`config.mk`:
```
export PLATFORM = asap7
export DESIGN_NAME = acl2_motion_monitor
export DESIGN_NICKNAME = d
export VERILOG_FILES = /design/src/rtl/acl2_motion_monitor.sv
export SDC_FILE = /design/constraint.sdc
export NUM_CORES = 1
export LEC_CHECK = 0
export ABC_CLOCK_PERIOD_IN_PS = 990
export BUFFER_PORTS_ARGS = -buffer_cell BUFx3_ASAP7_75t_R
export CORE_MARGIN = 1
export CORE_UTILIZATION = 60
export CORNER = BC
export DETAILED_ROUTE_END_ITERATION = 10
export PLACE_DENSITY_LB_ADDON = 0.12
export SLEW_MARGIN = 20
export SYNTH_ARGS = -nofsm -noshare
export SYNTH_HDL_FRONTEND = slang
export SYNTH_SLANG_ARGS = --single-unit
export TNS_END_PERCENT = 30
```
`constraint.sdc`:
```
# times in ps, capacitances in fF
create_clock -name clock -period 990 [get_ports clock]
set_input_delay 0 -clock clock [delete_from_list [all_inputs] [get_ports clock]]
set_output_delay 0 -clock clock [all_outputs]
set_load 2 [all_outputs]
```
`src/rtl/acl2_motion_monitor.sv`:
```
// acl2_motion_monitor
// Sample sequencer and motion detector sitting between the alarm-system top
// level and the PmodACL2 accelerometer driver. Requests a sample every PERIOD
// cycles, compares each sample with the previous one per axis, and raises a
// sticky motion alarm after HITS consecutive over-threshold samples. A driver
// that never answers a request is reported through the sticky fault flag.
module acl2_motion_monitor #(
  parameter int PERIOD    = 1000000,
  parameter int THRESHOLD = 16,
  parameter int HITS      = 3,
  parameter int TIMEOUT   = 4096
) (
  input  logic        clock,
  input  logic        reset,
  input  logic        enable,
  input  logic        alarmClear,
  input  logic        ready,
  output logic        fetch,
  input  logic        arrived,
  input  logic [31:0] acc,
  output logic [23:0] sample,
  output logic        sampleValid,
  output logic        motion,
  output logic        fault,
  output logic [7:0]  skipped
);

  localparam int TickW = $clog2(PERIOD);
  localparam int TimeW = $clog2(TIMEOUT + 1);

  localparam logic [TickW-1:0] tickLast  = TickW'(PERIOD - 1);
  localparam logic [TimeW-1:0] timeLimit = TimeW'(TIMEOUT);
  localparam logic [3:0]       hitMax    = 4'(HITS);
  localparam logic [8:0]       tripLevel = 9'(THRESHOLD);

  typedef enum logic [1:0] {
    IDLE,
    WAIT_TICK,
    WAIT_DATA,
    EVAL
  } stateT;

  stateT            state;
  logic [TickW-1:0] tickCount;
  logic [TimeW-1:0] waitCount;
  logic [23:0]      prevSample;
  logic             havePrev;
  logic [3:0]       hitCount;

  logic             tick;
  logic             issueFetch;
  logic             skipTick;
  logic             takeData;
  logic             dataTimeout;
  logic             evalStep;
  logic             tripped;
  logic [3:0]       hitNext;
  logic             motionSet;
  logic [8:0]       deltaX;
  logic [8:0]       deltaY;
  logic [8:0]       deltaZ;

  // The top byte of the driver word carries nothing this block needs.
  logic unusedAccHigh;
  assign unusedAccHigh = ^acc[31:24];

  // Absolute difference of two signed bytes. The 9-bit sign-extended
  // difference spans -255..255, so the magnitude always fits in 9 bits.
  function automatic logic [8:0] absDelta(input logic [7:0] newValue,
                                          input logic [7:0] oldValue);
    logic [8:0] diff;
    diff = {newValue[7], newValue} - {oldValue[7], oldValue};
    absDelta = diff[8] ? (~diff + 9'd1) : diff;
  endfunction

  // Sample-period counter; parked at zero whenever sampling is disabled so
  // that a fresh enable always waits a full period before the first request.
  always_ff @(posedge clock or posedge reset) begin
    if (reset) begin
      tickCount <= '0;
    end else if (!enable) begin
      tickCount <= '0;
    end else if (tickCount == tickLast) begin
      tickCount <= '0;
    end else begin
      tickCount <= tickCount + TickW'(1);
    end
  end

  assign tick = enable && (tickCount == tickLast);

  // Per-axis motion evaluation of the latched sample against the previous one.
  always_comb begin
    deltaX  = absDelta(sample[23:16], prevSample[23:16]);
    deltaY  = absDelta(sample[15:8],  prevSample[15:8]);
    deltaZ  = absDelta(sample[7:0],   prevSample[7:0]);
    tripped = (deltaX >= tripLevel) || (deltaY >= tripLevel) ||
              (deltaZ >= tripLevel);
    hitNext = 4'd0;
    if (tripped) begin
      hitNext = (hitCount >= hitMax) ? hitMax : (hitCount + 4'd1);
    end
  end

  // Decode the per-cycle actions of the sequencer; a low enable overrides
  // every state so nothing below fires while the block is being shut down.
  always_comb begin
    issueFetch  = enable && (state == WAIT_TICK) && tick && ready;
    skipTick    = enable && tick &&
                  (((state == WAIT_TICK) && !ready) || (state == WAIT_DATA));
    takeData    = enable && (state == WAIT_DATA) && arrived;
    dataTimeout = enable && (state == WAIT_DATA) && !arrived &&
                  (waitCount == timeLimit);
    evalStep    = enable && (state == EVAL);
    motionSet   = evalStep && havePrev && (hitNext == hitMax);
  end

  // Sequencer state: wait for a period tick, wait for the driver, evaluate.
  always_ff @(posedge clock or posedge reset) begin
    if (reset) begin
      state <= IDLE;
    end else if (!enable) begin
      state <= IDLE;
    end else begin
      unique case (state)
        IDLE: begin
          state <= WAIT_TICK;
        end
        WAIT_TICK: begin
          if (issueFetch) begin
            state <= WAIT_DATA;
          end
        end
        WAIT_DATA: begin
          if (takeData) begin
            state <= EVAL;
          end else if (dataTimeout) begin
            state <= WAIT_TICK;
          end
        end
        EVAL: begin
          state <= WAIT_TICK;
        end
        default: begin
          state <= IDLE;
        end
      endcase
    end
  end

  // One-cycle registered request pulse to the driver.
  always_ff @(posedge clock or posedge reset) begin
    if (reset) begin
      fetch <= 1'b0;
    end else begin
      fetch <= issueFetch;
    end
  end

  // Cycles spent waiting for the driver since the request was issued.
  always_ff @(posedge clock or posedge reset) begin
    if (reset) begin
      waitCount <= '0;
    end else if (issueFetch) begin
      waitCount <= '0;
    end else if ((state == WAIT_DATA) && (waitCount != timeLimit)) begin
      waitCount <= waitCount + TimeW'(1);
    end
  end

  // Saturating count of period ticks that could not start a request.
  always_ff @(posedge clock or posedge reset) begin
    if (reset) begin
      skipped <= 8'd0;
    end else if (skipTick && (skipped != 8'hFF)) begin
      skipped <= skipped + 8'd1;
    end
  end

  // Latch the driver's sample and remember it as the next comparison base.
  always_ff @(posedge clock or posedge reset) begin
    if (reset) begin
      sample     <= 24'd0;
      prevSample <= 24'd0;
    end else begin
      if (takeData) begin
        sample <= acc[23:0];
      end
      if (evalStep) begin
        prevSample <= sample;
      end
    end
  end

  // Baseline flag: the first sample after a restart or a lost response
  // only establishes the reference and is never compared.
  always_ff @(posedge clock or posedge reset) begin
    if (reset) begin
      havePrev <= 1'b0;
    end else if (!enable || dataTimeout) begin
      havePrev <= 1'b0;
    end else if (evalStep) begin
      havePrev <= 1'b1;
    end
  end

  // Consecutive tripped-sample counter; an evaluation in the same cycle as
  // a clear request keeps its own result.
  always_ff @(posedge clock or posedge reset) begin
    if (reset) begin
      hitCount <= 4'd0;
    end else if (!enable || dataTimeout) begin
      hitCount <= 4'd0;
    end else if (evalStep && havePrev) begin
      hitCount <= hitNext;
    end else if (alarmClear) begin
      hitCount <= 4'd0;
    end
  end

  // Sticky alarm and fault flags; a set in the same cycle as a clear wins.
  always_ff @(posedge clock or posedge reset) begin
    if (reset) begin
      motion <= 1'b0;
      fault  <= 1'b0;
    end else begin
      if (motionSet) begin
        motion <= 1'b1;
      end else if (alarmClear) begin
        motion <= 1'b0;
      end
      if (dataTimeout) begin
        fault <= 1'b1;
      end else if (alarmClear) begin
        fault <= 1'b0;
      end
    end
  end

  // One pulse per evaluated sample, baseline samples included.
  always_ff @(posedge clock or posedge reset) begin
    if (reset) begin
      sampleValid <= 1'b0;
    end else begin
      sampleValid <= evalStep;
    end
  end

endmodule

```
==> summary.md, run 1 <==
| Metric | Value |
|---|---|
| I/O pin count | 74 |
| ANT cells | 0 |
| CTS tree | built |
| Int Pwr | 203 uW |
| Core Region | 137 um^2 |
| Share of the synthesized area in the top cell type | 43.8% |
| Crit share post-route | 41.7% |
| Routed length on M4 | 135 um |
| Initial DRT Pass Iterations | 4 |
| Gate Count Post-Synth | 598 |
| Final min period | 413 ps |
| Post-route ant nets | 0 |
| CTS root buf | BUFx4 |
| Avg Vias per Cell | 6.56 |
| Top layer in use | M5 |
| Largest net degree at the start of global routing | 54 |
| Routed wire length | 1550 um |
| Max-cap viol count | 0 |
| Area Overhead vs Synth | 24.4% |
| WS Path Type | reg2reg |
| Slowest CP cell | DFFASRHQNx1 |
| DIE WIDTH | 13.9 um |
| Comb pwr share | 31.0% |
| Setup crit end kind | flip-flop |
| NumNets Final | 899 |
| Synth Warn # | 1 |
| CTS Buffer Depth | 2 |
| CP Launch Type | flip-flop |
| Ys async rst share | 100% |
| Wire length on M3 | 822 um |
| Starting Density | 61.8% |
| Relative slew margins | 54.6% |
| Power Dens Cells | 2890 mW/mm^2 |
| Row count | 43 |
| Crit-path cells | XNOR2x2 > OA21x2 > OA31x2 > OA211x2 > NOR2x1 > MAJx2 > FAx1 > OR2x2 > AND2x2 > AOI211x1 > AO32x1 > OR4x1 > OR4x1 > OR3x1 > AO32x1 |
| Ys flop type | DFFASRHQNx1 |
| Total GRT Usage | 10.3% |
| Die ar. | 193 um^2 |
| Final setup fails | 0 |
| Power share of the sequential group | 40.4% |
| Syn_area_per_cell | 0.142 um^2 |
| Status | completed |
| DRC Markers | 0 |
| Fin. max-slew vios | 0 |
| DR WL/cell | 1.63 um |
| CP Max Fanout | 5 |
| Multi-input gate area | 42.2 um^2 |
| Mapped Area | 84.8 um^2 |
| Worst hold slack | 2.74 ps |
| CTS resizes | 0 |
| Register Area | 37.1 um^2 |
| Clock power frac | 28.6% |
| DR iter-0 viols | 161 |
| H-tree depth | 3 |
| Worst slew pin tran | 145 ps |
| Clock Latency Late Sink | 50 ps |
| P_sw | 102 uW |
| Synth area leaders | DFFASRHQNx1 (44%), NAND2x1 (9.1%), OA21x2 (7.1%), XNOR2x2 (5.3%), INVx1 (4.1%) |
| Sw Share | 33.3% |
| Die H | 13.9 um |
| Gpl congestion | 0.546 |
| Fillers | 697 |
| Worst stage delay on the critical path | 57 ps |
| Inserted Clock Buffers | 9 |
| Number of global-route vias before repair | 6,093 |
| Worst EP arrival | 458 ps |
| Cell taking the most area after synthesis | DFFASRHQNx1 |
| DP Wirelength | 1050 um |
| Hold Crit Class | in2reg |
| Flops & latches, synth | 98 |
| P_leak | 0.0586 uW |
| DR vias | 6,239 |
| Number of buffers added on ports | 65 |
| Reg clk slew, reported paths | 22 ps |
| CP required | 1035 ps |
| Peak supply drop | 1.40 mV |
| Max Clock Skew | 4.00 ps |
| Final hold vios | 0 |
| Clock Sinks | 98 |
| Unique cell type count in the Yosys netlist | 37 |
| RSZ-0062 raised after global routing | no |
| Fmax | 2420 MHz |
| Global-route wire length before repair | 2640 um |
| Sequential share of the synthesized area | 43.8% |
| DRT M2 WL | 529 um |
| Share of post-route cells with drive strength above 1 | 40.9% |
| Setup TNS Final | 0 ps |
| Grt total ovfl | 0 |
==> per-layer routing <==
layer | GRT usage, % | up-vias
M3 | 22.3 | 362
M2 | 21.6 | 3395
M1 | - | 2409
M5 | 4.15 | 0
M7 | 0 | -
M6 | 0 | 0
M4 | 2.20 | 73
==> registers in the layout, summed over array words and instances, names as in the netlist <==
register	flops
prevSample	24
sample	24
tickCount	20
waitCount	13
skipped	8
hitCount	2
state	2
fault	1
fetch	1
havePrev	1
motion	1
sampleValid	1
==> path summary, 6_finish.rpt <==
kind	end	cells past startpoint	from	slack, ps
setup / recovery	motion$_DFFE_PP0P_	15	sample[3]$_DFFE_PP0P_	577
hold reg to reg	havePrev$_DFFE_PP0P_	1	havePrev$_DFFE_PP0P_	41
min in group asynchronous	skipped[5]$_DFFE_PP0P_	4	reset	4
max in group asynchronous	prevSample[19]$_DFFE_PP0P_	5	reset	876
hold / removal	state[1]$_DFFE_PP0P_	6	arrived	3
setup reg to reg	motion$_DFFE_PP0P_	15	sample[3]$_DFFE_PP0P_	577
==> critical path, delay by kind of cell, from the launching register on <==
kind / cells / cell delay, ps
fa+ha+maj: 2 / 55
flops: 1 / 57
compound gates: 6 / 131
xor+xnor: 1 / 28
simple gates: 6 / 134
==> cell usage after synthesis, types with 5 or more instances <==
cell type	number
AND2x2	19
AND3x1	30
AND4x1	11
AO21x1	14
AO221x1	5
AOI21x1	6
BUFx2	27
DFFASRHQNx1	98
INVx1	79
MAJx2	9
NAND2x1	88
NOR2x1	7
OA211x2	7
OA21x2	59
OAI21x1	17
OR2x2	14
OR3x1	24
OR4x1	8
OR5x1	6
XNOR2x2	28
XOR2x2	14
==> placed cells by master (no fill, tap or decap), drive strengths merged, types with 20 or more instances in the layout <==
master     count
AND2          20
AND3          30
BUF          194
DFFASRHQN     98
INV           82
NAND2         88
OA21          59
OR3           25
TIEHI         98
XNOR2         29
==> cell families after synthesis <==
family	synth area share, %
compound gates	16.8
xor+xnor	8.15
fa+ha+maj	1.63
buf+inv	6.40
flops	43.8
other cells	0.0516
simple gates	23.2
==> area by class of cell <==
cell class / instances / share of cell area, %
multi-input cells: 393 / 40.0
flip-flops and latches: 98 / 35.2
repair buffers: 181 / 13.4
tie cells: 98 / 4.06
inverters: 79 / 3.29
well taps: 86 / 2.38
clock buffers: 13 / 1.40
clock inverters: 3 / 0.235
==> repair_timing <==
item                                   in CTS  in global routing
setup buffers                               0                  0
endpoints found under the hold margin      91                  0
hold buffers                              113                  0
==> power by group through the flow <==
stage	logic (uW)	registers (uW)	clock network, uW
floorplan	75.2	123	0
finish	94.5	123	87.3
global placement	82.6	126	0
detailed placement	83.4	127	0
global route	98.7	124	93.4
CTS	93.9	123	89.2
==> metrics by stage <==
step	utilization, %	total power (uW)	instances	instance area (um^2)	setup slack (ps)
after CTS	76.8	306	951	105	577
final	76.8	305	951	105	577
after floorplan	-	198	695	89.0	603
after global routing	76.8	316	951	105	566
after detailed placement	69.6	210	822	95.5	583
after global placement	69.6	209	822	95.5	587
Power figures use the tool's default switching activity.
==> inputs of run 2 (changes only) <==
ABC_AREA = 1   (was not set)
ABC_CLOCK_PERIOD_IN_PS = 360   (was 990)
CORE_UTILIZATION = 54   (was 60)
clock period = 360 ps   (was 990 ps; I/O delays follow)
==> run 2 against run 1 <==
Area after synthesis up 10%. Clock power rose to 2.6 times the previous value. Synthesized cell count increased by 22%. Clock-buffer cell count is 4 lower. Hold slack better by 0.89 ps. Global-route usage is 0.77 points lower. Largest cell class unchanged.
==> summary.md, run 2 <==
| Metric | Value |
|---|---|
| CP Launch Type | flip-flop |
| Final Non-Filler Cells | 1,075 (+13%) |
| DR WL/cell | 1.57 um (-3.7%) |
| Synth area leaders | DFFASRHQNx1 (40%), NOR2x1 (8.3%), AO21x1 (6.6%), NAND2x1 (6.4%), INVx1 (5.7%) |
| Leading registers by flop count | prevSample x24, sample x24, tickCount x20 |
| Starting Density | 55.1% (-6.7 points) |
| Area Overhead vs Synth | 21.5% |
| Commonest non-fill, non-tap cell in the layout | INVx1 |
| Gpl congestion | 0.541 (-1.0%) |
| RSZ-0062 raised after global routing | no |
| H-tree depth | 3 (unchanged) |
| Fmax | 3100 MHz (+28%) |
| Power Dens Cells | 24,500 mW/mm^2 (+750%) |
| Clock power frac | 8.2% (-20 points) |
| Fin. max-slew vios | 0 (unchanged) |
| NumNets Final | 1,013 (+13%) |
| Share of the synthesized area in the top cell type | 39.8% (-4.0 points) |
| Number of global-route vias before repair | 6,741 (+11%) |
| WS Path Type | reg2reg |
| Wire length on M3 | 940 um (+14%) |
| Clock Latency Late Sink | 51 ps (about the same) |
| Worst slew pin tran | 157 ps (+11.4 ps) |
| Row count | 48 (+12%) |
| Clock Sinks | 98 (unchanged) |
| P_sw | 1340 uW (+1200%) |
| Setup bufs post-CTS | 0 (unchanged) |
| Final min period | 322 ps (-91.0 ps) |
| Post-route ant nets | 0 (unchanged) |
| CP Max Fanout | 4 (-1) |
| I/O pin count | 74 (unchanged) |
| Sequential share of the synthesized area | 39.8% (-4.0 points) |
| Most frequent cells in the layout | INVx1 (121), DFFASRHQNx1 (98), TIEHIx1 (98), NOR2x1 (88), BUFx2 (85) |
| Power share of the sequential group | 22.8% (-18 points) |
| Share of post-route cells with drive strength above 1 | 29.1% (-12 points) |
| Relative slew margins | 51.0% (-3.6 points) |
| DRC Markers | 0 (unchanged) |
| Largest net degree at the start of global routing | 52 (-3.7%) |
| Setup TNS Final | 0 ps (unchanged) |
| Sw Share | 48.1% (+15 points) |
| P_leak | 0.0595 uW (+1.6%) |
| CTS tree | built |
| Syn_area_per_cell | 0.128 um^2 (-9.7%) |
| Max Clock Skew | 3.86 ps (-0.138 ps) |
| Routed length on M4 | 123 um (-8.9%) |
| Total GRT Usage | 9.51% (-0.77 points) |
| Status | completed |
| Reg clk slew, reported paths | 23 ps (about the same) |
| Initial DRT Pass Iterations | 4 (unchanged) |
| Core Region | 169 um^2 (+23%) |
| Ys async rst share | 100% (unchanged) |
| Synth Warn # | 1 (unchanged) |
| DRT M2 WL | 568 um (+7.4%) |
| Int Pwr | 1440 uW (+610%) |
| DIE WIDTH | 15.1 um (+9.0%) |
| Ys flop type | DFFASRHQNx1 |
| Grt total ovfl | 0 (unchanged) |
| Top-count cell post-synth | INVx1 |
| Placed Cells | 974 (+18%) |
| Setup crit end kind | flip-flop |
| CP required | 397 ps (-638 ps) |
| Mapped Area | 93.3 um^2 (+10%) |
| Unique cell type count in the Yosys netlist | 36 (-2.7%) |
| Peak supply drop | 8.19 mV (+490%) |
| Cell taking the most area after synthesis | DFFASRHQNx1 |
| Comb pwr share | 69.1% (+38 points) |
| Synth top cells by count | INVx1 (122), DFFASRHQNx1 (98), NOR2x1 (88) |
| DP Wirelength | 1260 um (+20%) |
| Global-route wire length before repair | 2900 um (+9.7%) |
| Avg Vias per Cell | 6.21 (-5.4%) |
| DR iter-0 viols | 133 (-17%) |
| Gate Count Post-Synth | 729 (+22%) |
| DR vias | 6,671 (+6.9%) |
| Hold Crit Class | in2reg |
| CTS resizes | 0 (unchanged) |
| Routed wire length | 1690 um (+8.8%) |
| CTS Buffer Depth | 2 (unchanged) |
| Crit share post-route | 89.5% (+48 points) |
| Max-cap viol count | 0 (unchanged) |
| CTS root buf | BUFx4 |
| Worst EP arrival | 360 ps (-99 ps) |
| Flops & latches, synth | 98 (unchanged) |
| Number of buffers added on ports | 65 (unchanged) |
| Die H | 15.1 um (+9.0%) |
| Inserted Clock Buffers | 9 (unchanged) |
| Die ar. | 229 um^2 (+19%) |
| ANT cells | 0 (unchanged) |
| Final setup fails | 0 (unchanged) |
| Final hold vios | 0 (unchanged) |
-- run 2: area by class of cell --
cell class                      instances  area, um^2
Clock buffer                            9       0.919
Fill cell                             896        56.0
Timing Repair Buffer                  155        12.4
Tap cell                               96        2.80
Inverter                              140        6.42
Clock inverter                          7        1.04
Multi-Input combinational cell        472        48.3
Tie cell                               98        4.29
Sequential cell                        98        37.1
-- run 2: kinds of logic (layout without fill, tap and decap cells) --
family / Yosys count / count (layout) / share of synthesized area, %
xor+xnor: 39 / 39 / 6.77
simple gates: 278 / 278 / 27.6
other cells: 1 / 98 / 0.0469
fa+ha+maj: 5 / 5 / 0.781
compound gates: 150 / 150 / 16.6
flops: 98 / 98 / 39.8
buf+inv: 158 / 311 / 8.36
-- run 2: worst max-delay path, stage by stage (launching register included) --
cell and delay, ps:
DFFASRHQNx1 58, XOR2x2 33, INVx2 8, AND2x2 15, AOI21x1 12, OR2x2 19, AO22x1 21, FAx1 21
AO21x1 24, XOR2x2 29, NOR2x1 8, NAND2x1 11, NOR2x1 10, NAND3x1 16, OAI21x1 12, OAI21x1 10
-- run 2: power by group through the flow --
stage                     clock network (uW)  registers, uW  logic, uW
after detailed placement                   0            645       1900
after floorplan                            0            622       1710
after global routing                     242            641       2010
after CTS                                231            633       1930
final                                    227            632       1920
after global placement                     0            641       1880
-- run 2: through the flow --
step	cell area [um^2]	total power, uW	setup slack [ps]	hold WS [ps]	util, %
finish	113	2780	37.7	3.63	66.9
global route	113	2890	26.6	0.524	66.9
CTS	113	2790	36.5	1.62	66.9
detailed placement	105	2540	41.0	22.7	62.1
global placement	105	2520	46.6	22.4	62.1
floorplan	97.5	2330	40.0	6.29	-
-- run 2: what timing repair did --
action	4_1_cts	5_1_grt
hold buffers	85	0
hold endpoints to repair	101	0
setup endpoints to repair	0	0
-- run 2: final timing paths --
check | startpoint | end | slack (ps) | cells past startpoint
worst max-delay path | prevSample[4]$_DFFE_PP0P_ | motion$_DFFE_PP0P_ | 38 | 15
worst min-delay path | acc[5] | sample[5]$_DFFE_PP0P_ | 4 | 6
worst max register to register | prevSample[4]$_DFFE_PP0P_ | motion$_DFFE_PP0P_ | 38 | 15
worst min register to register | skipped[7]$_DFFE_PP0P_ | skipped[7]$_DFFE_PP0P_ | 38 | 1
max in group asynchronous | reset | prevSample[19]$_DFFE_PP0P_ | 260 | 5
min in group asynchronous | reset | waitCount[5]$_DFFE_PP0P_ | 8 | 4
-- run 2: metal layers --
metal  vias to the layer above  part of all wire (%)  track usage [%]
M1                        2683                     -                -
M2                        3641                    34             19.0
M3                         286                    56             22.1
M4                          61                   7.3             1.87
M5                           0                   3.5             2.85
M6                           0                     0                0
M7                           -                     0                0
==> inputs of run 3 (changes only) <==
REMOVE_ABC_BUFFERS = 1   (was not set)
==> run 3 against run 2 <==
Setup slack got worse by 1.2 ps. Via count rose by 0.70%. Clock-buffer cell count rose by 2. Critical path type unchanged. Hold slack got worse by 0.35 ps. Register-to-register slack barely moved. Largest power group unchanged. Clock power rose by 8.8%.
==> summary.md, run 3 (synthesis results as in run 2) <==
| Metric | Value |
|---|---|
| Grt total ovfl | 0 (unchanged) |
| Setup bufs post-CTS | 0 (unchanged) |
| R2r setup slk | 36 ps (about the same) |
| Final hold vios | 0 (unchanged) |
| DRT M2 WL | 586 um (+3.2%) |
| Gpl congestion | 0.585 (+8.2%) |
| Core Region | 169 um^2 (unchanged) |
| I/O pin count | 74 (unchanged) |
| H-tree depth | 3 (unchanged) |
| Pre-CTS setup slack | 41.3 ps (+0.257 ps) |
| DR WL/cell | 1.57 um (-0.24%) |
| Power Dens Cells | 24,700 mW/mm^2 (+0.79%) |
| DRC Markers | 0 (unchanged) |
| DP Wirelength | 1210 um (-3.6%) |
| CTS tree | built |
| ANT cells | 0 (unchanged) |
| Crit share post-route | 89.9% (+0.33 points) |
| Setup crit end kind | flip-flop |
| Die H | 15.1 um (unchanged) |
| Total GRT Usage | 9.50% (about the same) |
| CTS Buffer Depth | 2 (unchanged) |
| CTS resizes | 0 (unchanged) |
| Hold Crit Depth | 6 (unchanged) |
| Post-DP Area | 105 um^2 (about the same) |
| DIE WIDTH | 15.1 um (unchanged) |
| Status | completed |
| Most frequent cells in the layout | INVx1 (121), DFFASRHQNx1 (98), TIEHIx1 (98), NOR2x1 (88), BUFx2 (85) |
| WS Path Type | reg2reg |
| Fin. max-slew vios | 0 (unchanged) |
| Worst slew pin tran | 201 ps (+44.4 ps) |
| Starting Density | 55.1% (unchanged) |
| Clock Sinks | 98 (unchanged) |
| Hold Crit Class | in2reg |
| Initial DRT Pass Iterations | 4 (unchanged) |
| CP Max Fanout | 4 (unchanged) |
| Die ar. | 229 um^2 (unchanged) |
| P_leak | 0.0597 uW (+0.32%) |
| DR iter-0 viols | 198 (+49%) |
| Commonest non-fill, non-tap cell in the layout | INVx1 |
| Worst EP arrival | 360 ps (about the same) |
| RSZ-0062 raised after global routing | no |
| Post-CTS Hold Fix Bufs | 85 (unchanged) |
| Final min period | 324 ps (+1.20 ps) |
| Power Total | 2790 uW (+0.55%) |
| Wire length on M3 | 925 um (-1.6%) |
| Peak supply drop | 7.57 mV (-7.6%) |
| Final setup fails | 0 (unchanged) |
| Share of post-route cells with drive strength above 1 | 29.1% (unchanged) |
| Routed length on M4 | 106 um (-14%) |
| Fmax | 3090 MHz (-0.37%) |
| Fin area | 113 um^2 (-0.23%) |
| Reg clk slew, reported paths | 23 ps (about the same) |
| Max Clock Skew | 3.82 ps (-0.0437 ps) |
| Number of global-route vias before repair | 6,749 (+0.12%) |
| Setup TNS Final | 0 ps (unchanged) |
| Post-route ant nets | 0 (unchanged) |
| Hold Path Sink | hitCount[0]$_DFFE_PP0P_ |
| Number of buffers added on ports | 65 (unchanged) |
| R2R cell count | 15 (unchanged) |
| Clock Latency Late Sink | 50 ps (about the same) |
| Area Overhead vs Synth | 21.2% |
| Avg Vias per Cell | 6.25 (+0.70%) |
| Launch point of the worst path | prevSample[4]$_DFFE_PP0P_ |
| Global-route wire length before repair | 2900 um (about the same) |
| Worst hold slack | 3.28 ps (-0.350 ps) |
| Routed wire length | 1690 um (-0.24%) |
| NumNets Final | 1,013 (unchanged) |
| Relative slew margins | 37.2% (-14 points) |
| Hold path startpoint | alarmClear |
| Worst reg2reg endpoint | motion$_DFFE_PP0P_ |
| Worst flop-to-flop path startpoint | prevSample[4]$_DFFE_PP0P_ |
| CP Launch Type | flip-flop |
| Final setup margin | 36.5 ps (-1.20 ps) |
| Row count | 48 (unchanged) |
| Max-cap viol count | 0 (unchanged) |
| DR vias | 6,718 (+0.70%) |
| Leading registers by flop count | prevSample x24, sample x24, tickCount x20 |
| Inserted Clock Buffers | 9 (unchanged) |
| CP required | 397 ps (about the same) |
| CTS root buf | BUFx4 |
| Largest net degree at the start of global routing | 61 (+17%) |
## run 3: changes by cell type in the layout (fill, tap and decap cells not counted), sizes merged
| cell | change |
|---|---|
| BUF | +2 |
| CKINVDC | -2 |
## run 3: report_power, final
part	switching, uW	internal [uW]
logic	1040	877
clock network	147	100
registers	143	491
total	1330	1470
## run 3: cell type report
cell class,instances,area (um^2)
fillers,902,56.3
clock inverters,5,0.423
inverters,140,6.42
repair buffers,155,12.4
flip-flops and latches,98,37.1
tie cells,98,4.29
multi-input cells,472,48.3
clock buffers,11,1.33
well taps,96,2.80
## run 3: worst max path at each step
stage / depth (start not counted) / to / slack (ps)
2_1_floorplan: 15 / motion$_DFFE_PP0P_ / 40
3_3_place_gp: 15 / motion$_DFFE_PP0P_ / 46
3_5_place_dp: 15 / motion$_DFFE_PP0P_ / 41
4_1_cts: 15 / motion$_DFFE_PP0P_ / 36
5_1_grt: 15 / motion$_DFFE_PP0P_ / 26
6_report: 15 / motion$_DFFE_PP0P_ / 36
## run 3: through the flow
stage                     util [%]  cells
after detailed placement      62.1    974
after floorplan                  -    808
after global placement        62.1    974
final                         66.8   1075
after CTS                     66.8   1075
after global routing          66.8   1075
## run 3: worst max-delay path, cell delays in order (launching register included)
cell         delay (ps)
DFFASRHQNx1          58
XOR2x2               33
INVx2                 8
AND2x2               15
AOI21x1              13
OR2x2                19
AO22x1               21
FAx1                 20
AO21x1               23
XOR2x2               29
NOR2x1                8
NAND2x1              11
NOR2x1               10
NAND3x1              16
OAI21x1              13
OAI21x1              10
## run 3: layer usage
metal	GRT usage [%]	share of wire, %
M2	19.5	35
M3	21.4	55
M4	1.68	6.3
M5	3.39	4.0
M6	0	0
M7	0	0
